<file path="config.mk">
export PLATFORM = asap7
export DESIGN_NAME = syn_filt_param
export DESIGN_NICKNAME = d
export VERILOG_FILES = /design/src/rtl/syn_filt_param_pkg.sv /design/src/rtl/basic_op_sat.sv /design/src/rtl/syn_filt_param.sv
export SDC_FILE = /design/constraint.sdc
export NUM_CORES = 1
export LEC_CHECK = 0
export ABC_AREA = 1
export BUFFER_PORTS_ARGS = -buffer_cell BUFx4_ASAP7_75t_R
export CAP_MARGIN = 0
export CORE_MARGIN = 3
export CORE_UTILIZATION = 63
export CORNER = TC
export CTS_CLUSTER_SIZE = 25
export DETAILED_ROUTE_END_ITERATION = 8
export GPL_TIMING_DRIVEN = 0
export PLACE_DENSITY = 0.87
export SLEW_MARGIN = 5
export SYNTH_ARGS = -nofsm -noshare
export SYNTH_HDL_FRONTEND = slang
export SYNTH_SLANG_ARGS = --single-unit
</file>
<file path="constraint.sdc">
# times in ps, capacitances in fF
create_clock -name clk -period 2090 [get_ports clk]
set_clock_uncertainty 15 [all_clocks]
set_input_delay 418 -clock clk [delete_from_list [all_inputs] [get_ports clk]]
set_output_delay 418 -clock clk [all_outputs]
set_load 2 [all_outputs]
</file>
<file path="src/rtl/syn_filt_param_pkg.sv">
// Shared definitions for the parametrised synthesis filter: scratch base,
// ITU saturation limits, FSM state encoding and a sign-extension helper.
package syn_filt_param_pkg;

    // Default base of the ORDER+LEN word scratch area on the 11-bit bus
    localparam int SYN_FILT_TEMP = 1792;

    localparam logic signed [31:0] MAX_32 = 32'sh7FFF_FFFF;
    localparam logic signed [31:0] MIN_32 = 32'sh8000_0000;
    localparam logic signed [15:0] MAX_16 = 16'sh7FFF;
    localparam logic signed [15:0] MIN_16 = 16'sh8000;

    typedef enum logic [3:0] {
        S_IDLE,
        S_LOADM,
        S_RDX,
        S_RDA0,
        S_MAC0,
        S_RDAI,
        S_RDY,
        S_MSU,
        S_SHR,
        S_WRT,
        S_COPY,
        S_UPD,
        S_FIN
    } state_t;

    // Results go onto the 32-bit bus sign-extended from Q15
    function automatic logic [31:0] sext16(input logic [15:0] v);
        return {{16{v[15]}}, v};
    endfunction

endpackage

</file>
<file path="src/rtl/basic_op_sat.sv">
// Combinational bit-exact ITU basic ops: L_mult, L_msu, L_shl (fixed shift)
// and round, each with its own saturation flag.
module basic_op_sat
    import syn_filt_param_pkg::*;
#(
    parameter int SHIFT = 3
) (
    input  logic signed [31:0] i_acc,
    input  logic signed [15:0] i_a,
    input  logic signed [15:0] i_b,
    output logic signed [31:0] o_mult,
    output logic               o_mult_ovf,
    output logic signed [31:0] o_msu,
    output logic               o_msu_ovf,
    output logic signed [31:0] o_shl,
    output logic               o_shl_ovf,
    output logic signed [15:0] o_round,
    output logic               o_round_ovf
);

    logic signed [31:0] w_prod;
    logic signed [32:0] w_diff;
    logic signed [47:0] w_shl_wide;
    logic signed [16:0] w_rsum_hi;
    logic               w_diff_sat;

    // Saturating arithmetic; only -32768*-32768 can overflow the doubled product
    always_comb begin
        w_prod      = 32'(i_a) * 32'(i_b);
        o_mult_ovf  = (w_prod == 32'sh4000_0000);
        o_mult      = o_mult_ovf ? MAX_32 : (w_prod <<< 1);

        w_diff      = 33'(i_acc) - 33'(o_mult);
        w_diff_sat  = (w_diff[32] != w_diff[31]);
        o_msu_ovf   = o_mult_ovf | w_diff_sat;
        o_msu       = w_diff_sat ? (w_diff[32] ? MIN_32 : MAX_32) : w_diff[31:0];

        // Shift fits only if every bit above bit 31 still matches the sign
        w_shl_wide  = 48'(i_acc) <<< SHIFT;
        o_shl_ovf   = (w_shl_wide[47:31] != {17{i_acc[31]}});
        o_shl       = o_shl_ovf ? (i_acc[31] ? MIN_32 : MAX_32) : w_shl_wide[31:0];

        // Adding 0x8000 carries into the upper half exactly when bit 15 is set
        w_rsum_hi   = {i_acc[31], i_acc[31:16]} + {16'd0, i_acc[15]};
        o_round_ovf = (w_rsum_hi[16] != w_rsum_hi[15]);
        o_round     = o_round_ovf ? (w_rsum_hi[16] ? MIN_16 : MAX_16) : w_rsum_hi[15:0];
    end

endmodule

</file>
<file path="src/rtl/syn_filt_param.sv">
// Parametrised G.729-style synthesis filter on the shared scratch memory bus.
// y[n] = round(L_shl(a0*x[n] - sum a[i]*y[n-i], SHIFT)), history kept in scratch.
module syn_filt_param
    import syn_filt_param_pkg::*;
#(
    parameter int ORDER     = 10,
    parameter int LEN       = 40,
    parameter int SHIFT     = 3,
    parameter int TEMP_BASE = SYN_FILT_TEMP,
    parameter int AW        = 11
) (
    input  logic          clk,
    input  logic          reset,
    input  logic          start,
    input  logic          update,
    input  logic [AW-1:0] xAddr,
    input  logic [AW-1:0] aAddr,
    input  logic [AW-1:0] yAddr,
    input  logic [AW-1:0] fMemAddr,
    input  logic [31:0]   memIn,
    output logic [AW-1:0] memReadAddr,
    output logic [AW-1:0] memWriteAddr,
    output logic          memWriteEn,
    output logic [31:0]   memOut,
    output logic          done,
    output logic          overflow,
    output logic          busy
);

    localparam int            CW       = 6;
    localparam logic [CW-1:0] ORD_LAST = CW'(ORDER - 1);
    localparam logic [CW-1:0] ORD_CNT  = CW'(ORDER);
    localparam logic [CW-1:0] LEN_LAST = CW'(LEN - 1);
    localparam logic [AW-1:0] TEMP_A   = AW'(TEMP_BASE);
    localparam logic [AW-1:0] Y_SCR    = AW'(TEMP_BASE + ORDER);

    state_t             r_state;
    logic [CW-1:0]      r_k, r_n, r_i;
    logic               r_ph, r_upd, r_done, r_ovf, r_busy;
    logic signed [15:0] r_x, r_a;
    logic signed [31:0] r_acc;

    logic signed [15:0] w_din, w_op_a, w_round;
    logic signed [31:0] w_mult, w_msu, w_shl;
    logic               w_mult_ovf, w_msu_ovf, w_shl_ovf, w_round_ovf;
    logic [AW-1:0]      w_y_rd, w_upd_base;
    logic               w_unused_hi;

    // Only the low half of the read word carries the Q15 sample
    assign w_din       = memIn[15:0];
    assign w_unused_hi = ^memIn[31:16];
    assign w_op_a      = (r_state == S_MSU) ? r_a : r_x;
    assign w_y_rd      = Y_SCR + AW'(r_n) - AW'(r_i);

    // Short subframes keep part of the old history, so it is taken from scratch
    generate
        if (LEN >= ORDER) begin : g_upd_from_y
            assign w_upd_base = yAddr + AW'(LEN - ORDER);
        end else begin : g_upd_from_scratch
            assign w_upd_base = AW'(TEMP_BASE + LEN);
        end
    endgenerate

    basic_op_sat #(.SHIFT(SHIFT)) u_ops (
        .i_acc      (r_acc),
        .i_a        (w_op_a),
        .i_b        (w_din),
        .o_mult     (w_mult),
        .o_mult_ovf (w_mult_ovf),
        .o_msu      (w_msu),
        .o_msu_ovf  (w_msu_ovf),
        .o_shl      (w_shl),
        .o_shl_ovf  (w_shl_ovf),
        .o_round    (w_round),
        .o_round_ovf(w_round_ovf)
    );

    // Sequencer: load history, per-sample MAC loop, copy out, optional update
    always_ff @(posedge clk or posedge reset) begin
        if (reset) begin
            r_state <= S_IDLE;
            r_k     <= '0;
            r_n     <= '0;
            r_i     <= '0;
            r_ph    <= 1'b0;
            r_upd   <= 1'b0;
            r_done  <= 1'b0;
            r_ovf   <= 1'b0;
            r_busy  <= 1'b0;
            r_x     <= '0;
            r_a     <= '0;
            r_acc   <= '0;
        end else begin
            r_done <= 1'b0;
            case (r_state)
                S_IDLE: begin
                    if (start) begin
                        r_upd   <= update;
                        r_ovf   <= 1'b0;
                        r_busy  <= 1'b1;
                        r_k     <= '0;
                        r_n     <= '0;
                        r_ph    <= 1'b0;
                        r_state <= S_LOADM;
                    end
                end
                S_LOADM: begin
                    r_ph <= ~r_ph;
                    if (r_ph) begin
                        if (r_k == ORD_LAST) begin
                            r_k     <= '0;
                            r_state <= S_RDX;
                        end else begin
                            r_k <= r_k + 1'b1;
                        end
                    end
                end
                S_RDX:  r_state <= S_RDA0;
                S_RDA0: begin
                    r_x     <= w_din;
                    r_state <= S_MAC0;
                end
                S_MAC0: begin
                    r_acc   <= w_mult;
                    r_ovf   <= r_ovf | w_mult_ovf;
                    r_i     <= CW'(1);
                    r_state <= S_RDAI;
                end
                S_RDAI: r_state <= S_RDY;
                S_RDY: begin
                    r_a     <= w_din;
                    r_state <= S_MSU;
                end
                S_MSU: begin
                    r_acc <= w_msu;
                    r_ovf <= r_ovf | w_msu_ovf;
                    if (r_i == ORD_CNT) begin
                        r_state <= S_SHR;
                    end else begin
                        r_i     <= r_i + 1'b1;
                        r_state <= S_RDAI;
                    end
                end
                S_SHR: begin
                    r_acc   <= w_shl;
                    r_ovf   <= r_ovf | w_shl_ovf;
                    r_state <= S_WRT;
                end
                S_WRT: begin
                    r_ovf <= r_ovf | w_round_ovf;
                    if (r_n == LEN_LAST) begin
                        r_n     <= '0;
                        r_k     <= '0;
                        r_ph    <= 1'b0;
                        r_state <= S_COPY;
                    end else begin
                        r_n     <= r_n + 1'b1;
                        r_state <= S_RDX;
                    end
                end
                S_COPY: begin
                    r_ph <= ~r_ph;
                    if (r_ph) begin
                        if (r_k == LEN_LAST) begin
                            r_k     <= '0;
                            r_state <= r_upd ? S_UPD : S_FIN;
                        end else begin
                            r_k <= r_k + 1'b1;
                        end
                    end
                end
                S_UPD: begin
                    r_ph <= ~r_ph;
                    if (r_ph) begin
                        if (r_k == ORD_LAST) begin
                            r_k     <= '0;
                            r_state <= S_FIN;
                        end else begin
                            r_k <= r_k + 1'b1;
                        end
                    end
                end
                S_FIN: begin
                    r_done  <= 1'b1;
                    r_busy  <= 1'b0;
                    r_state <= S_IDLE;
                end
                default: r_state <= S_IDLE;
            endcase
        end
    end

    // Bus decode from registered state/counters; write data, address, enable move together
    always_comb begin
        memReadAddr  = '0;
        memWriteAddr = '0;
        memWriteEn   = 1'b0;
        memOut       = '0;
        case (r_state)
            S_LOADM: begin
                if (!r_ph) begin
                    memReadAddr = fMemAddr + AW'(r_k);
                end else begin
                    memWriteEn   = 1'b1;
                    memWriteAddr = TEMP_A + AW'(r_k);
                    memOut       = sext16(w_din);
                end
            end
            S_RDX:  memReadAddr = xAddr + AW'(r_n);
            S_RDA0: memReadAddr = aAddr;
            S_RDAI: memReadAddr = aAddr + AW'(r_i);
            S_RDY:  memReadAddr = w_y_rd;
            S_WRT: begin
                memWriteEn   = 1'b1;
                memWriteAddr = Y_SCR + AW'(r_n);
                memOut       = sext16(w_round);
            end
            S_COPY: begin
                if (!r_ph) begin
                    memReadAddr = Y_SCR + AW'(r_k);
                end else begin
                    memWriteEn   = 1'b1;
                    memWriteAddr = yAddr + AW'(r_k);
                    memOut       = sext16(w_din);
                end
            end
            S_UPD: begin
                if (!r_ph) begin
                    memReadAddr = w_upd_base + AW'(r_k);
                end else begin
                    memWriteEn   = 1'b1;
                    memWriteAddr = fMemAddr + AW'(r_k);
                    memOut       = sext16(w_din);
                end
            end
            default: ;
        endcase
    end

    assign done     = r_done;
    assign overflow = r_ovf;
    assign busy     = r_busy;

endmodule

</file>
<file path="asap7_excerpts/config.mk">
# From asap7/config.mk (excerpt)
# The design's config.mk overrides what is set with ?=.
export DONT_USE_CELLS          = *x1p*_ASAP7* *xp*_ASAP7*
export DONT_USE_CELLS          += SDF* ICG*
export PLACE_DENSITY ?= 0.60
export MIN_ROUTING_LAYER       ?= M2
export MIN_CLK_ROUTING_LAYER   ?= M4
export MAX_ROUTING_LAYER       ?= M7
</file>
<file path="asap7_excerpts/tech.lef">
# From asap7/lef/asap7_tech_1x_201209.lef (excerpt)
LAYER M2
  TYPE ROUTING ;
  DIRECTION HORIZONTAL ;
  WIDTH 0.018 ;
  PITCH 0.045 0.036 ;
END M2
LAYER M3
  TYPE ROUTING ;
  DIRECTION VERTICAL ;
  PITCH 0.036 ;
  WIDTH 0.018 ;
END M3
LAYER M4
  TYPE ROUTING ;
  DIRECTION HORIZONTAL ;
  PITCH 0.048 ;
  WIDTH 0.024 ;
END M4
LAYER M5
  TYPE ROUTING ;
  DIRECTION VERTICAL ;
  PITCH 0.048 ;
  WIDTH 0.024 ;
END M5
LAYER M6
  TYPE ROUTING ;
  DIRECTION HORIZONTAL ;
  PITCH 0.064 ;
  WIDTH 0.032 ;
END M6
LAYER M7
  TYPE ROUTING ;
  DIRECTION VERTICAL ;
  PITCH 0.064 ;
  WIDTH 0.032 ;
  TYPE ROUTING ;
  DIRECTION VERTICAL ;
END M7
# From asap7/lef/asap7sc7p5t_28_R_1x_220121a.lef (excerpt)
SITE asap7sc7p5t
  CLASS CORE ;
  SIZE 0.054 BY 0.270 ;
END asap7sc7p5t
</file>
<file path="asap7_excerpts/setRC.tcl">
# From asap7/setRC.tcl (excerpt)
# kohm/um and fF/um, for estimates until the routed wires are extracted.
set_layer_rc -layer M2 -resistance 4.62311E-02 -capacitance 1.84542E-01
set_layer_rc -layer M3 -resistance 3.63251E-02 -capacitance 1.53955E-01
set_layer_rc -layer M4 -resistance 2.03083E-02 -capacitance 1.89434E-01
set_layer_rc -layer M5 -resistance 1.93005E-02 -capacitance 1.71593E-01
set_layer_rc -layer M6 -resistance 1.18619E-02 -capacitance 1.76146E-01
set_layer_rc -layer M7 -resistance 1.25311E-02 -capacitance 1.47030E-01
set_wire_rc -signal -resistance 3.23151E-02 -capacitance 1.73323E-01
set_wire_rc -clock -resistance 5.13971E-02 -capacitance 1.44549E-01
</file>
<file path="asap7_excerpts/cells.lib">
/* An excerpt, not the whole library; the values are those that the flow read. It holds, for a
   selection of cell families, the type with the most instances after synthesis of the first run. It
   also covers part of the worst setup path after layout of the first run. Some of that path's arcs
   have their delay table, with only the index points near the path's slews and loads. Where several
   tables fit an arc's edges, the slowest sets its delay; tables that set no delay on this path are
   left out. Further tables are examples, with their first few index points only. Units and nominal
   conditions, the same in each file, are given once. Other cells, attributes and tables are
   omitted. */
/* asap7/lib/NLDM/asap7sc7p5t_AO_RVT_TT_nldm_211120.lib.gz */
library (asap7sc7p5t_AO_RVT_TT_nldm_211120) {
  delay_model : table_lookup;
  capacitive_load_unit (1,ff);
  leakage_power_unit : "1pW";
  time_unit : "1ps";
  voltage_unit : "1V";
  nom_temperature : 25;
  nom_voltage : 0.7;
  operating_conditions (PVT_0P7V_25C) {
    process : 1;
    temperature : 25;
    voltage : 0.7;
  }
  cell (AO21x1_ASAP7_75t_R) {
    area : 0.08748;
    leakage_power () {
      value : 121.333;
    }
    pin (Y) {
      direction : output;
      function : "(A1 * A2) + (B)";
    }
    pin (A1) {
      direction : input;
      capacitance : 0.556025;
    }
    pin (A2) {
      direction : input;
      capacitance : 0.57002;
    }
    pin (B) {
      direction : input;
      capacitance : 0.570737;
    }
  }
}
/* asap7/lib/NLDM/asap7sc7p5t_INVBUF_RVT_TT_nldm_220122.lib.gz */
library (asap7sc7p5t_INVBUF_RVT_TT_nldm_211120) {
  lu_table_template (delay_template_7x7_x1) {
    variable_1 : input_net_transition;
    variable_2 : total_output_net_capacitance;
  }
  cell (BUFx6f_ASAP7_75t_R) {
    area : 0.1458;
    pin (Y) {
      direction : output;
      function : "A";
      timing () {
        related_pin : "A";
        timing_sense : positive_unate;
        timing_type : combinational;
        cell_rise (delay_template_7x7_x1) {
          index_1 ("20, 40");
          index_2 ("11.52, 23.04");
          values ( \
            "26.3731, 34.3126", \
            "31.4782, 39.4574" \
          );
        }
      }
    }
    pin (A) {
      direction : input;
      capacitance : 1.20287;
    }
  }
  cell (INVx1_ASAP7_75t_R) {
    area : 0.04374;
    leakage_power () {
      value : 51.1588;
    }
    pin (Y) {
      direction : output;
      function : "!A";
      timing () {
        related_pin : "A";
        timing_sense : negative_unate;
        timing_type : combinational;
        cell_rise (delay_template_7x7_x1) {
          index_1 ("40, 80, 160, 320");
          index_2 ("0.72, 1.44, 2.88, 5.76, 11.52");
          values ( \
            "15.6899, 20.6986, 28.2361, 39.9619, 62.513", \
            "21.0838, 28.1233, 38.7407, 54.3196, 77.9532", \
            "28.5652, 38.3047, 53.061, 74.7708, 106.1", \
            "38.8422, 52.0426, 72.259, 102.852, 146.785" \
          );
        }
      }
    }
    pin (A) {
      direction : input;
      capacitance : 0.619928;
    }
  }
}
/* asap7/lib/NLDM/asap7sc7p5t_SIMPLE_RVT_TT_nldm_211120.lib.gz */
library (asap7sc7p5t_SIMPLE_RVT_TT_nldm_211120) {
  lu_table_template (delay_template_7x7_x1) {
    variable_1 : input_net_transition;
    variable_2 : total_output_net_capacitance;
  }
  power_lut_template (power_template_7x7_x1) {
    variable_1 : input_transition_time;
    variable_2 : total_output_net_capacitance;
  }
  cell (FAx1_ASAP7_75t_R) {
    area : 0.20412;
    leakage_power () {
      value : 212.189;
    }
    pin (CON) {
      direction : output;
      function : "(!A * !B) + (!A * !CI) + (!B * !CI)";
      internal_power () {
        related_pin : "CI";
        when : "(!A * B)";
        rise_power (power_template_7x7_x1) {
          index_1 ("5, 10, 20");
          index_2 ("0.72, 1.44, 2.88");
          values ( \
            "0.210659, 0.211477, 0.212252", \
            "0.209169, 0.209889, 0.210842", \
            "0.204622, 0.206806, 0.208157" \
          );
        }
      }
    }
    pin (SN) {
      direction : output;
      function : "(A * B * !CI) + (A * !B * CI) + (!A * B * CI) + (!A * !B * !CI)";
      timing () {
        related_pin : "B";
        timing_sense : positive_unate;
        timing_type : combinational;
        when : "(!A * CI)";
        cell_fall (delay_template_7x7_x1) {
          index_1 ("20, 40");
          index_2 ("1.44, 2.88, 5.76");
          values ( \
            "55.1038, 82.0591, 135.794", \
            "61.1132, 88.0844, 141.621" \
          );
        }
      }
    }
    pin (A) {
      direction : input;
      capacitance : 1.82696;
    }
    pin (B) {
      direction : input;
      capacitance : 1.99671;
    }
    pin (CI) {
      direction : input;
      capacitance : 1.49446;
    }
  }
  cell (NAND2x1_ASAP7_75t_R) {
    area : 0.08748;
    leakage_power () {
      value : 91.2355;
    }
    pin (Y) {
      direction : output;
      function : "(!A) + (!B)";
      timing () {
        related_pin : "B";
        timing_sense : negative_unate;
        timing_type : combinational;
        cell_rise (delay_template_7x7_x1) {
          index_1 ("10, 20, 40");
          index_2 ("0.72, 1.44, 2.88");
          values ( \
            "10.162, 13.1686, 19.0423", \
            "13.3084, 16.7799, 22.6515", \
            "17.7759, 22.5123, 29.8862" \
          );
        }
      }
    }
    pin (A) {
      direction : input;
      capacitance : 0.990183;
    }
    pin (B) {
      direction : input;
      capacitance : 0.990331;
    }
  }
  cell (NOR2x1_ASAP7_75t_R) {
    area : 0.08748;
    leakage_power () {
      value : 82.0628;
    }
    pin (Y) {
      direction : output;
      function : "(!A * !B)";
      timing () {
        related_pin : "A";
        timing_sense : negative_unate;
        timing_type : combinational;
        cell_fall (delay_template_7x7_x1) {
          index_1 ("20, 40, 80");
          index_2 ("0.72, 1.44, 2.88");
          values ( \
            "13.661, 16.4268, 21.2972", \
            "18.1092, 21.9899, 28.065", \
            "24.4864, 29.4085, 37.7984" \
          );
        }
      }
      internal_power () {
        related_pin : "B";
        rise_power (power_template_7x7_x1) {
          index_1 ("5, 10");
          index_2 ("0.72, 1.44");
          values ( \
            "0.228081, 0.232551", \
            "0.22085, 0.227728" \
          );
        }
      }
    }
    pin (A) {
      direction : input;
      capacitance : 1.00136;
    }
    pin (B) {
      direction : input;
      capacitance : 1.01718;
    }
  }
  cell (XOR2x2_ASAP7_75t_R) {
    area : 0.16038;
    pin (Y) {
      direction : output;
      function : "(A * !B) + (!A * B)";
      timing () {
        related_pin : "B";
        timing_sense : negative_unate;
        timing_type : combinational;
        when : "A";
        cell_fall (delay_template_7x7_x1) {
          index_1 ("10, 20, 40");
          index_2 ("1.44, 2.88");
          values ( \
            "27.749, 30.7431", \
            "29.9044, 32.8951", \
            "33.2331, 36.2239" \
          );
        }
      }
    }
    pin (A) {
      direction : input;
      capacitance : 0.920837;
    }
    pin (B) {
      direction : input;
      capacitance : 0.972031;
    }
  }
}
</file>
## After elaboration in Yosys (flattened, before gate mapping)

Index checks and enable logic that the tools add are counted.
Widths: inputs -> output; s select.

| word-level totals | value |
|---|---|
| register bits after elaboration | 91 |
| input bits | 80 |
| output and inout bits | 58 |
| logic and storage cells | 132 |

| cells by class | value |
|---|---|
| $add $sub $neg | 15 |
| multipliers | 1 |
| eq/ne operators | 30 |
| mux-type cells | 50 |
| bitwise logic cells | 6 |
| reductions and logical operators | 18 |

Operator list:

| operator | count |
|---|---|
| $mux 32 | 6 |
| $pmux 32 s3 | 1 |
| $pmux 11 s7 | 1 |
| $mux 11 | 6 |
| $pmux 32 s2 | 1 |
| $add 11x6->11 | 5 |
| $mux 16 | 3 |
| $mux 6 | 8 |
| $pmux 4 s12 | 1 |
| $pmux 11 s4 | 1 |
| $mux 4 | 9 |
| $sub 32x32->33 | 1 |
| $eq 32x32->1 const B | 1 |
| $mul 16x16->32 | 1 |
| $add 9x7->10 const A | 3 |
| $pmux 6 s2 | 2 |
| $pmux 6 s4 | 1 |
| $eq 4x4->1 const B | 5 |
| $add 6x1->6 const B | 3 |
| $ne 2x2->1 const B | 9 |
| $add 16x2->17 | 1 |
| $eq 4x3->1 const B | 4 |
| $eq 6x4->1 const B | 2 |
| $eq 6x6->1 const B | 2 |
| other kinds (25) | 43 |

## Longest topological paths before layout

Gate-level depths: netlist of the first run.

| depth | value |
|---|---|
| word-level depth | 10 |
| depth in mapped cells | 56 |

## Hierarchy

A second synthesis of the first run with hierarchy kept.

| unflattened totals | value |
|---|---|
| cells, all modules | 3122 |
| area, all modules | 338.985 µm² |

By module, submodules not included:

| module | times used | cells an instance | area each (µm²) |
|---|---|---|---|
| basic_op_sat | 1 | 2048 | 210.069 |
| syn_filt_param | 1 | 1074 | 128.916 |

## Least setup slack after synthesis of the first run

No wires, ideal clock.

| timing path | value |
|---|---|
| path kind | input port to flip-flop |
| start | input port memIn[3] |
| end | register r_acc[11] |
| setup time | 28.5 ps |
| data arrival time | 1628.4 ps |
| data required time | 2046.5 ps |
| path slack | 418.1 ps |
| cell stages on the path | 49 |
| buffers on the path | 5 |
| cell sequence | BUFx2 INVx1 BUFx2 NOR2x1 FAx1 INVx1 AOI21x1 NOR2x1 XOR2x2 XOR2x2 FAx1 FAx1 INVx1 FAx1 INVx1 FAx1 NOR2x1 OAI21x1 [13 not listed] NAND3x1 NOR3x1 NAND3x2 BUFx6f AND2x2 NAND2x1 NAND2x1 NOR2x1 NAND2x1 NOR2x1 AOI21x1 OAI21x1 INVx1 AND2x2 BUFx6f BUFx6f OAI21x1 AOI22x1 |

| on the way | value |
|---|---|
| longest elaborated chain between the ends | 7 |
| elaborated cells on any way between the ends | 8 |
| those cells by class | 1 x add/sub; 1 x mul; 2 x eq/ne; 4 x mux |

RTL lines:

| what | RTL line | source |
|---|---|---|
| start, declared | syn_filt_param.sv:20 | `input logic [31:0] memIn,` |
| $mul 16x16->32 * | basic_op_sat.sv:29 | `w_prod = 32'(i_a) * 32'(i_b);` |
| $eq 32x32->1 | basic_op_sat.sv:30 | `o_mult_ovf = (w_prod == 32'sh4000_0000);` |
| $mux 32 * | basic_op_sat.sv:31 | `o_mult = o_mult_ovf ? MAX_32 : (w_prod <<< 1);` |
| $sub 32x32->33 | basic_op_sat.sv:33 | `w_diff = 33'(i_acc) - 33'(o_mult);` |
| $mux 32 / $ne 1x1->1 (equally long branches) | basic_op_sat.sv:36, basic_op_sat.sv:34 |  |
| $mux 32 | basic_op_sat.sv:36 | `o_msu = w_diff_sat ? (w_diff[32] ? MIN_32 : MAX_32) : w_diff[31:0];` |
| $pmux 32 s3 * | syn_filt_param.sv:95 | `case (r_state)` |
| end signal, assigned | syn_filt_param.sv:124 | `r_acc <= w_mult;` |
| end signal, assigned | syn_filt_param.sv:135 | `r_acc <= w_msu;` |
| end signal, assigned | syn_filt_param.sv:145 | `r_acc <= w_shl;` |
| end, declared | syn_filt_param.sv:41 | `logic signed [31:0] r_acc;` |

Mark *: on every way between the ends. The rest lies on a longest branch, timed or not.
A chain may end at the register's enable or synchronous reset.

## Worst setup path in the final report of the first run

| timing path | value |
|---|---|
| start | input port memIn[3] |
| end | register r_ovf, in the netlist overflow |

| on the way | value |
|---|---|
| longest elaborated chain between the ends | 8 |
| elaborated cells on any way between the ends | 9 |
| those cells by class | 1 x add/sub; 1 x mul; 2 x eq/ne; 2 x mux; 3 x bitwise |

RTL lines:

| what | RTL line | source |
|---|---|---|
| $mul 16x16->32 * | basic_op_sat.sv:29 |  |
| $eq 32x32->1 | basic_op_sat.sv:30 |  |
| $mux 32 | basic_op_sat.sv:31 |  |
| $sub 32x32->33 | basic_op_sat.sv:33 |  |
| $ne 1x1->1 | basic_op_sat.sv:34 | `w_diff_sat = (w_diff[32] != w_diff[31]);` |
| $or 1x1->1 | basic_op_sat.sv:35 | `o_msu_ovf = o_mult_ovf \| w_diff_sat;` |
| $or 1x1->1 | syn_filt_param.sv:136 | `r_ovf <= r_ovf \| w_msu_ovf;` |
| $pmux 1 s5 * | syn_filt_param.sv:95 |  |
| end signal, assigned | syn_filt_param.sv:136 |  |
| end signal, assigned | syn_filt_param.sv:146 | `r_ovf <= r_ovf \| w_shl_ovf;` |
| end signal, assigned | syn_filt_param.sv:150 | `r_ovf <= r_ovf \| w_round_ovf;` |
| end, declared | syn_filt_param.sv:39 | `logic r_ph, r_upd, r_done, r_ovf, r_busy;` |

Marks and branches as above.

## The excerpt's cells in the synthesized netlist of the first run

Instances and area:

| library cell | count | total area (µm²) |
|---|---|---|
| INVx1 | 647 | 28.300 |
| NOR2x1 | 408 | 35.692 |
| FAx1 | 248 | 50.622 |
| NAND2x1 | 206 | 18.021 |
| AO21x1 | 201 | 17.583 |
| XOR2x2 | 161 | 25.821 |
| BUFx6f | 8 | 1.166 |
| types not in the excerpt (36) | 1008 | 133.553 |
| total | 2887 | 310.758 |

## Cell delays on the worst setup path of the routed design of the first run

Loads are pin plus wire capacitance. Wire resistance can move a delay away from a plain table lookup.

| start of the path | value |
|---|---|
| path kind | input port to flip-flop |
| input arrival | 418.0 ps |

Arcs:

| library cell | pins | edges | wire delay to the input (ps) | input slew (ps) | fanout | load capacitance (fF) | cell delay (ps) | output arrival (ps) |
|---|---|---|---|---|---|---|---|---|
| BUFx2 | A->Y | fall->fall | 0.3 | 0.9 | 9 | 12.17 | 32.5 | 450.8 |
| INVx1 | A->Y | fall->rise | 6.2 | 53.4 | 4 | 4.07 | 37.0 | 494.0 |
| BUFx2 | A->Y | rise->rise | 0.1 | 47.8 | 10 | 13.16 | 52.2 | 546.3 |
| NOR2x1 | A->Y | rise->fall | 0.8 | 65.2 | 1 | 2.13 | 30.2 | 577.3 |
| FAx1 | B->SN | fall->fall | 0.2 | 31.7 | 3 | 3.28 | 92.2 | 669.6 |
| INVx1 | A->Y | fall->rise | 0.2 | 98.8 | 1 | 1.17 | 27.6 | 697.5 |
| AOI21x1 | B->Y | rise->fall | 0.0 | 32.2 | 1 | 1.06 | 14.3 | 711.9 |
| NOR2x1 | B->Y | fall->rise | 0.1 | 17.4 | 3 | 3.62 | 23.4 | 735.4 |
| XOR2x2 | B->Y | rise->fall | 0.5 | 38.0 | 2 | 2.12 | 34.2 | 770.1 |
| XOR2x2 | B->Y | fall->rise | 0.1 | 14.6 | 1 | 2.04 | 37.4 | 807.6 |
| FAx1 | A->SN | rise->fall | 0.2 | 15.4 | 1 | 2.54 | 74.4 | 882.2 |
| FAx1 | B->CON | fall->rise | 0.4 | 78.6 | 1 | 0.67 | 40.0 | 922.5 |
| [26 not listed] | -- | -- | -- | -- | -- | -- | -- | -- |
| NAND2x1 | A->Y | fall->rise | 0.2 | 20.2 | 3 | 4.02 | 29.0 | 1579.3 |
| NOR2x1 | B->Y | rise->fall | 0.6 | 43.6 | 4 | 3.49 | 29.1 | 1609.0 |
| NAND2x1 | B->Y | fall->rise | 0.4 | 37.2 | 3 | 2.85 | 28.6 | 1638.0 |
| NOR2x1 | A->Y | rise->fall | 0.2 | 34.1 | 1 | 1.20 | 19.1 | 1657.3 |
| AOI21x1 | A1->Y | fall->rise | 0.1 | 18.9 | 1 | 1.31 | 15.6 | 1673.0 |
| OAI21x1 | B->Y | rise->fall | 0.1 | 19.5 | 3 | 3.36 | 20.4 | 1693.5 |
| XOR2x2 | A->Y | fall->rise | 0.3 | 29.9 | 3 | 3.29 | 44.3 | 1738.1 |
| BUFx6f | A->Y | rise->rise | 0.1 | 20.9 | 10 | 12.75 | 26.7 | 1764.9 |
| INVx3 | A->Y | rise->fall | 1.5 | 24.7 | 3 | 4.95 | 14.7 | 1781.0 |
| NAND2x1 | B->Y | fall->rise | 0.5 | 18.0 | 1 | 1.17 | 14.7 | 1796.3 |
| AOI21x1 | A2->Y | rise->fall | 0.1 | 20.5 | 1 | 1.03 | 12.1 | 1808.5 |
| OAI21x1 | A2->Y | fall->rise | 0.0 | 14.9 | 1 | 0.76 | 13.1 | 1821.6 |

| at the end point | value |
|---|---|
| data arrival time | 1821.6 ps |
| data required time | 2114.3 ps |
| path slack | 292.6 ps |

==> impl_metrics.csv, run 1 <==
group,metric,value,unit
clock_network,path_clk_slew,21,ps
routing,drt-initial-drc-count,576,
worst_setup_path,crit_type,"in -> reg",
timing,worstMarginPinSlew,230,ps
worst_hold_path,worstHoldPathType,"reg -> reg",
worst_setup_path,critPathMaxFanout,10,
finish,fin_cells,3268,
placed_design,dp_hpwl,6920,um
global_route,overflow,0,
finish,diodes,0,
worst_setup_path,regToRegStartpoint,"r_state[2]$_DFFE_PP0P_",
synthesis,yosysWarnings,1,
timing,clock.fmax,556,MHz
synthesis,yosys_register_bits,91,
clock_network,cts_max_level,3,
clock_network,cts_buffer_depth,2,
clock_network,clock_latency,60,ps
timing,finalSetupTns,0,ps
placed_design,port_buffers,111,
timing,fin_crit_sh,0.860,
finish,drive_above_1_share,0.241,
synthesis,synthTopCellsByArea,"FAx1 16%, NOR2x1 11%, DFFASRHQNx1 11%",
routing,drtPass1Iterations,6,
global_route,grt_max_degree,45,
synthesis,synthCells,2887,
timing,setup_viol,0,
floorplanning,core,484,um^2
clock_network,root_buffer,"BUFx8",
finish,areaGrowthSynthToFinish,7.64,%
floorplanning,rows,81,
worst_setup_path,arrival,1822,ps
global_route,grt_pass1_vias,23519,
worst_setup_path,cp.required,2114,ps
synthesis,yosysSeqAreaShare,0.111,
worst_setup_path,end_kind,"flop",
global_route,grt_pass1_wl,12400,um
floorplanning,fp.dieH,28.2,um
worst_setup_path,path_delay_family,"simple AND/OR/NAND/NOR gates",
routing,ant_nets,0,
clock_network,cts_made_buffers,9,
routing,vias_per_cell,7.66,
timing,rsz0062_at_grt,"no",
worst_setup_path,crit_path_max_incr_delay,108,ps
worst_hold_path,holdCritStartpoint,"busy$_DFFE_PP0P_",
routing,drt-total-wl,8030,um
placed_design,place.gp.congestion,0.663,
worst_setup_path,crit_slowest_cell,"FAx1",
synthesis,synth_top_area_frac,0.163,
job,maxCapViolations,0,
timing,period_needed,1797,ps
global_route,track_usage,0.120,
synthesis,synth_top_cell_by_area,"FAx1",
worst_setup_path,startpoint_type,"input pin",
clock_network,postCtsHoldBufs,0,
routing,drc,0,
clock_network,cts_tree,"done",
clock_network,cts.sinks,91,
clock_network,cts_setup_buffers,0,
synthesis,avgSynthCellArea,0.108,um^2
status,status,"finished clean",
synthesis,syn_area,311,um^2
floorplanning,dieArea,796,um^2
timing,finalMaxSlewViolations,0,
floorplanning,ios,138,
worst_setup_path,worstSetupStartpoint,"memIn[3]",
timing,hold_viol_final,0,
routing,routed-via-count,25021,
clock_network,cts.repair.resized,0,
finish,fillers,2401,
timing,max_slew_margin,0.281,
worst_setup_path,cpMostUsedCell,"NOR2x1",
synthesis,post-synth-top-count-cell,"INVx1",
floorplanning,initial_utilization,0.642,
synthesis,synthArstFlopShare,1.00,
synthesis,synthFlopType,"DFFASRHQNx1",
routing,wl_per_cell,2.46,um
synthesis,ys_types,43,
synthesis,synth_commonest_cells,"647 x INVx1, 408 x NOR2x1, 248 x FAx1",
floorplanning,die_w,28.2,um
finish,fin_nets,3429,
worst_setup_path,cp_num_buf_inv,10,
placed_design,dpl.cell_count,3252,
==> kinds of logic (layout without fill, tap and decap cells) <==
kind of cell / after synthesis / count (layout) / synth area share
buffers and inverters: 775 / 904 / 0.124
adder cells (fa/ha/maj): 259 / 259 / 0.168
flip-flops: 91 / 91 / 0.111
XOR/XNOR: 209 / 209 / 0.108
other: 1 / 91 / 0.000141
AND/OR/NAND/NOR: 966 / 966 / 0.285
AO/OA/AOI/OAI: 586 / 586 / 0.205
==> final timing paths <==
| path | to | slack, ps | depth (start not counted) |
|---|---|---|---|
| max | overflow$_DFFE_PP0P_ | 293 | 50 |
| min | busy$_DFFE_PP0P_ | 47 | 1 |
| max reg2reg | overflow$_DFFE_PP0P_ | 436 | 44 |
| min reg2reg | busy$_DFFE_PP0P_ | 47 | 1 |
| max in group asynchronous | r_a[0]$_DFFE_PP0P_ | 1583 | 4 |
| min in group asynchronous | r_acc[27]$_DFFE_PP0P_ | 351 | 2 |
==> layout make-up <==
class                   instances  area, um^2  share of cell area
multi-input cells            2020         238               0.710
inverters                     653        28.7              0.0859
clock inverters                 7        1.27             0.00379
well taps                     162        4.72              0.0141
plain buffers                 122        9.96              0.0298
flip-flops and latches         91        34.5               0.103
clock buffers                   9        1.57             0.00471
tie cells                      91        3.98              0.0119
repair buffers                113        12.2              0.0365
==> routing by layer <==
layer,up-vias,wire [um],GRT usage,share of wire
M3,2508,4030,0.255,0.50
M4,324,1470,0.0469,0.18
M6,0,13,0,0.0016
M7,-,0,0,0
M1,8698,-,-,-
M2,13477,2120,0.248,0.26
M5,14,402,0.0327,0.050
==> registers in the layout (all words and copies together), names as in the netlist <==
| register | flops |
|---|---|
| overflow | 1 |
| r_acc | 32 |
| r_a | 16 |
| done | 1 |
| r_i | 6 |
| r_x | 16 |
| r_upd | 1 |
| busy | 1 |
| r_ph | 1 |
| r_n | 6 |
| r_k | 6 |
| r_state | 4 |
==> stage by stage <==
step / setup WS [ps] / utilization / hold slack [ps] / cell area (um^2)
final: 293 / 0.691 / 46.8 / 334
after global routing: 250 / 0.691 / 48.4 / 334
after CTS: 310 / 0.691 / 45.6 / 334
after detailed placement: 244 / 0.685 / 46.2 / 332
after global placement: 279 / 0.683 / 45.9 / 331
after floorplan: 418 / - / 40.1 / 315
==> cell usage in the layout, fill, tap and decap left out, types with 4 or more instances in the layout <==
cell and instances:
AO32x1 39, OR5x1 4, AO221x1 18, BUFx6f 8, BUFx2 107, OAI21x1 100
BUFx8 9, NOR2x1 408, BUFx4 111, NOR2x2 6, AOI22x1 24, OR2x2 9
INVx1 646, NOR3x1 17, XOR2x2 161, AND3x1 72, DFFASRHQNx1 91, AO21x1 201
OA21x2 44, AOI21x1 115, TIEHIx1 91, OR3x1 34, AOI221x1 4, NAND2x1 206
OA211x2 35, INVx3 4, XNOR2x2 47, NAND3x1 23, FAx1 248, MAJx2 11
AND2x2 175
Power of run 1 is not shown: default switching activity piles up to over one toggle a cycle in this logic, so the estimate is an artifact.
==> run 2: changes to the inputs <==
--- a/config.mk
+++ b/config.mk
@@ -9,12 +9,12 @@
 export BUFFER_PORTS_ARGS = -buffer_cell BUFx4_ASAP7_75t_R
 export CAP_MARGIN = 0
 export CORE_MARGIN = 3
-export CORE_UTILIZATION = 63
+export CORE_UTILIZATION = 57
 export CORNER = TC
 export CTS_CLUSTER_SIZE = 25
 export DETAILED_ROUTE_END_ITERATION = 8
 export GPL_TIMING_DRIVEN = 0
-export PLACE_DENSITY = 0.87
+export PLACE_DENSITY = 0.83
 export SLEW_MARGIN = 5
 export SYNTH_ARGS = -nofsm -noshare
 export SYNTH_HDL_FRONTEND = slang
==> constraint.sdc (replaced) <==
# times in ps, capacitances in fF
create_clock -name clk -period 1640 [get_ports clk]
set_clock_uncertainty 15 [all_clocks]
set_input_delay 328 -clock clk [delete_from_list [all_inputs] [get_ports clk]]
set_output_delay 328 -clock clk [all_outputs]
set_load 2 [all_outputs]
==> run 2 against run 1 <==
Cell count up 0.83%. Clock-buffer cell count up 1. First-iteration DRC count up 13%. Register-to-register slack worse by 380 ps. Sequential cell count unchanged. Die area up 8.2%. Utilization down 6.1 points. Hold slack worse by 0.20 ps. Critical endpoint unchanged. Largest cell class unchanged.
==> impl_metrics.csv, run 2 (synthesized netlist as in run 1, its figures left out) <==
group,metric,value,unit
timing,clock.fmax,625,MHz
finish,utilization,0.630,
routing,drt-initial-drc-count,649,
worst_setup_path,crit_slowest_cell,"FAx1",
global_route,track_usage,0.109,
timing,max_slew_margin,0.547,
clock_network,cts_made_buffers,9,
status,status,"finished clean",
placed_design,dp_hpwl,6830,um
worst_setup_path,cpMostUsedCell,"INVx1",
clock_network,cts_tree,"done",
placed_design,port_buffers,111,
placed_design,dpl.cell_count,3260,
placed_design,place.gp.congestion,0.658,
finish,largest_reg_flops,32,
clock_network,clock_latency,60,ps
clock_network,root_buffer,"BUFx8",
floorplanning,dieArea,861,um^2
clock_network,cts_max_level,3,
worst_setup_path,crit_path_max_incr_delay,73,ps
floorplanning,fp.dieH,29.3,um
finish,fin_cells,3295,
worst_setup_path,arrival,1624,ps
worst_setup_path,crit_type,"in -> reg",
worst_hold_path,worstHoldPathType,"reg -> reg",
routing,drtPass1Iterations,5,
routing,routed-via-count,24916,
finish,stdcell_area,336,um^2
placed_design,postPlaceCellArea,332,um^2
routing,wl_per_cell,2.41,um
clock_network,path_clk_slew,20,ps
timing,fin_crit_sh,0.975,
timing,worstMarginPinSlew,145,ps
global_route,grt_max_degree,44,
timing,period_needed,1600,ps
floorplanning,core,534,um^2
clock_network,cts_buffer_depth,2,
worst_setup_path,end_kind,"flop",
global_route,grt_pass1_vias,22819,
routing,vias_per_cell,7.56,
finish,drive_above_1_share,0.249,
worst_setup_path,worstSetupStartpoint,"memIn[13]",
global_route,overflow,0,
worst_setup_path,cp.required,1664,ps
finish,regMostFlops,"r_acc",
floorplanning,initial_utilization,0.582,
worst_hold_path,holdCritStartpoint,"r_acc[13]$_DFFE_PP0P_",
floorplanning,ios,138,
timing,hold_viol_final,0,
worst_setup_path,regToRegStartpoint,"r_state[2]$_DFFE_PP0P_",
routing,ant_nets,0,
finish,top_regs,"r_acc (32), r_a (16), r_x (16)",
routing,drt-total-wl,7930,um
job,maxCapViolations,0,
clock_network,cts.sinks,91,
finish,final_cell_mix,"640 x INVx1, 408 x NOR2x1, 248 x FAx1",
finish,final_common_cell,"INVx1",
finish,diodes,0,
global_route,grt_pass1_wl,12200,um
finish,fillers,2720,
finish,fin_nets,3448,
floorplanning,die_w,29.3,um
floorplanning,rows,85,
timing,finalSetupTns,0,ps
routing,drc,0,
finish,areaGrowthSynthToFinish,8.22,%
worst_setup_path,startpoint_type,"input pin",
timing,finalMaxSlewViolations,0,
timing,setup_viol,0,
worst_setup_path,critPathMaxFanout,10,
## run 2: cell count changes in the layout (fill, tap and decap cells not counted), moves of 2 or more
cell / change
NAND2x1: -2
CKINVDCx6p67: -2
INVx2: +4
BUFx2: -6
BUFx3: +23
INVx3: +4
NAND2x2: +2
BUFx4f: +3
INVx1: -6
## run 2: path summary, 6_finish.rpt
| check | to | slack, ps | depth (start not counted) |
|---|---|---|---|
| worst max-delay path | overflow$_DFFE_PP0P_ | 40 | 46 |
| worst min-delay path | r_acc[13]$_DFFE_PP0P_ | 47 | 1 |
| worst max register to register | overflow$_DFFE_PP0P_ | 53 | 50 |
| worst min register to register | r_acc[13]$_DFFE_PP0P_ | 47 | 1 |
| max in group asynchronous | r_a[14]$_DFFE_PP0P_ | 1231 | 3 |
| min in group asynchronous | r_acc[26]$_DFFE_PP0P_ | 278 | 2 |
## run 2: area by class of cell
type / count / area (um^2) / share of cell area
tie: 91 / 3.98 / 0.0118
clock buffer: 10 / 1.65 / 0.00490
multi-input combinational: 2020 / 238 / 0.707
timing repair buffer: 133 / 13.8 / 0.0411
sequential: 91 / 34.5 / 0.103
tap: 170 / 4.96 / 0.0147
clock inverter: 6 / 0.802 / 0.00238
inverter: 653 / 28.8 / 0.0858
buffer: 121 / 10.1 / 0.0299
## run 2: worst max-delay path: cells and delay by family
family,cells,cell delay [ps]
simple gates,16,348
buf+inv,13,338
fa+ha+maj,6,311
compound gates,8,144
xor+xnor,3,136
## run 2: what timing repair did
action                                 in CTS  in global routing
setup buffers                               7                 13
pin swaps                                   3                 22
setup endpoints to repair                  32                 32
resized for setup                           0                 19
hold buffers                                0                  0
endpoints found under the hold margin       0                  0
## run 2: stage by stage
stage | hold slack (ps) | setup WS (ps)
floorplan | 40.1 | 58.1
detailed placement | 46.6 | -95.4
global route | 48.2 | -3.73
global placement | 45.8 | -74.4
finish | 46.6 | 40.2
CTS | 46.1 | 1.74
## run 2: layer usage
layer  part of all wire  vias up  track usage  wire, um
M4                 0.18      272       0.0390      1400
M5                0.033        4       0.0200       262
M2                 0.29    13576        0.240      2300
M1                    -     8735            -         -
M3                 0.50     2329        0.228      3960
M6              0.00025        0            0         2
M7                    0        -            0         0
Power of run 2 is left out for the same reason.
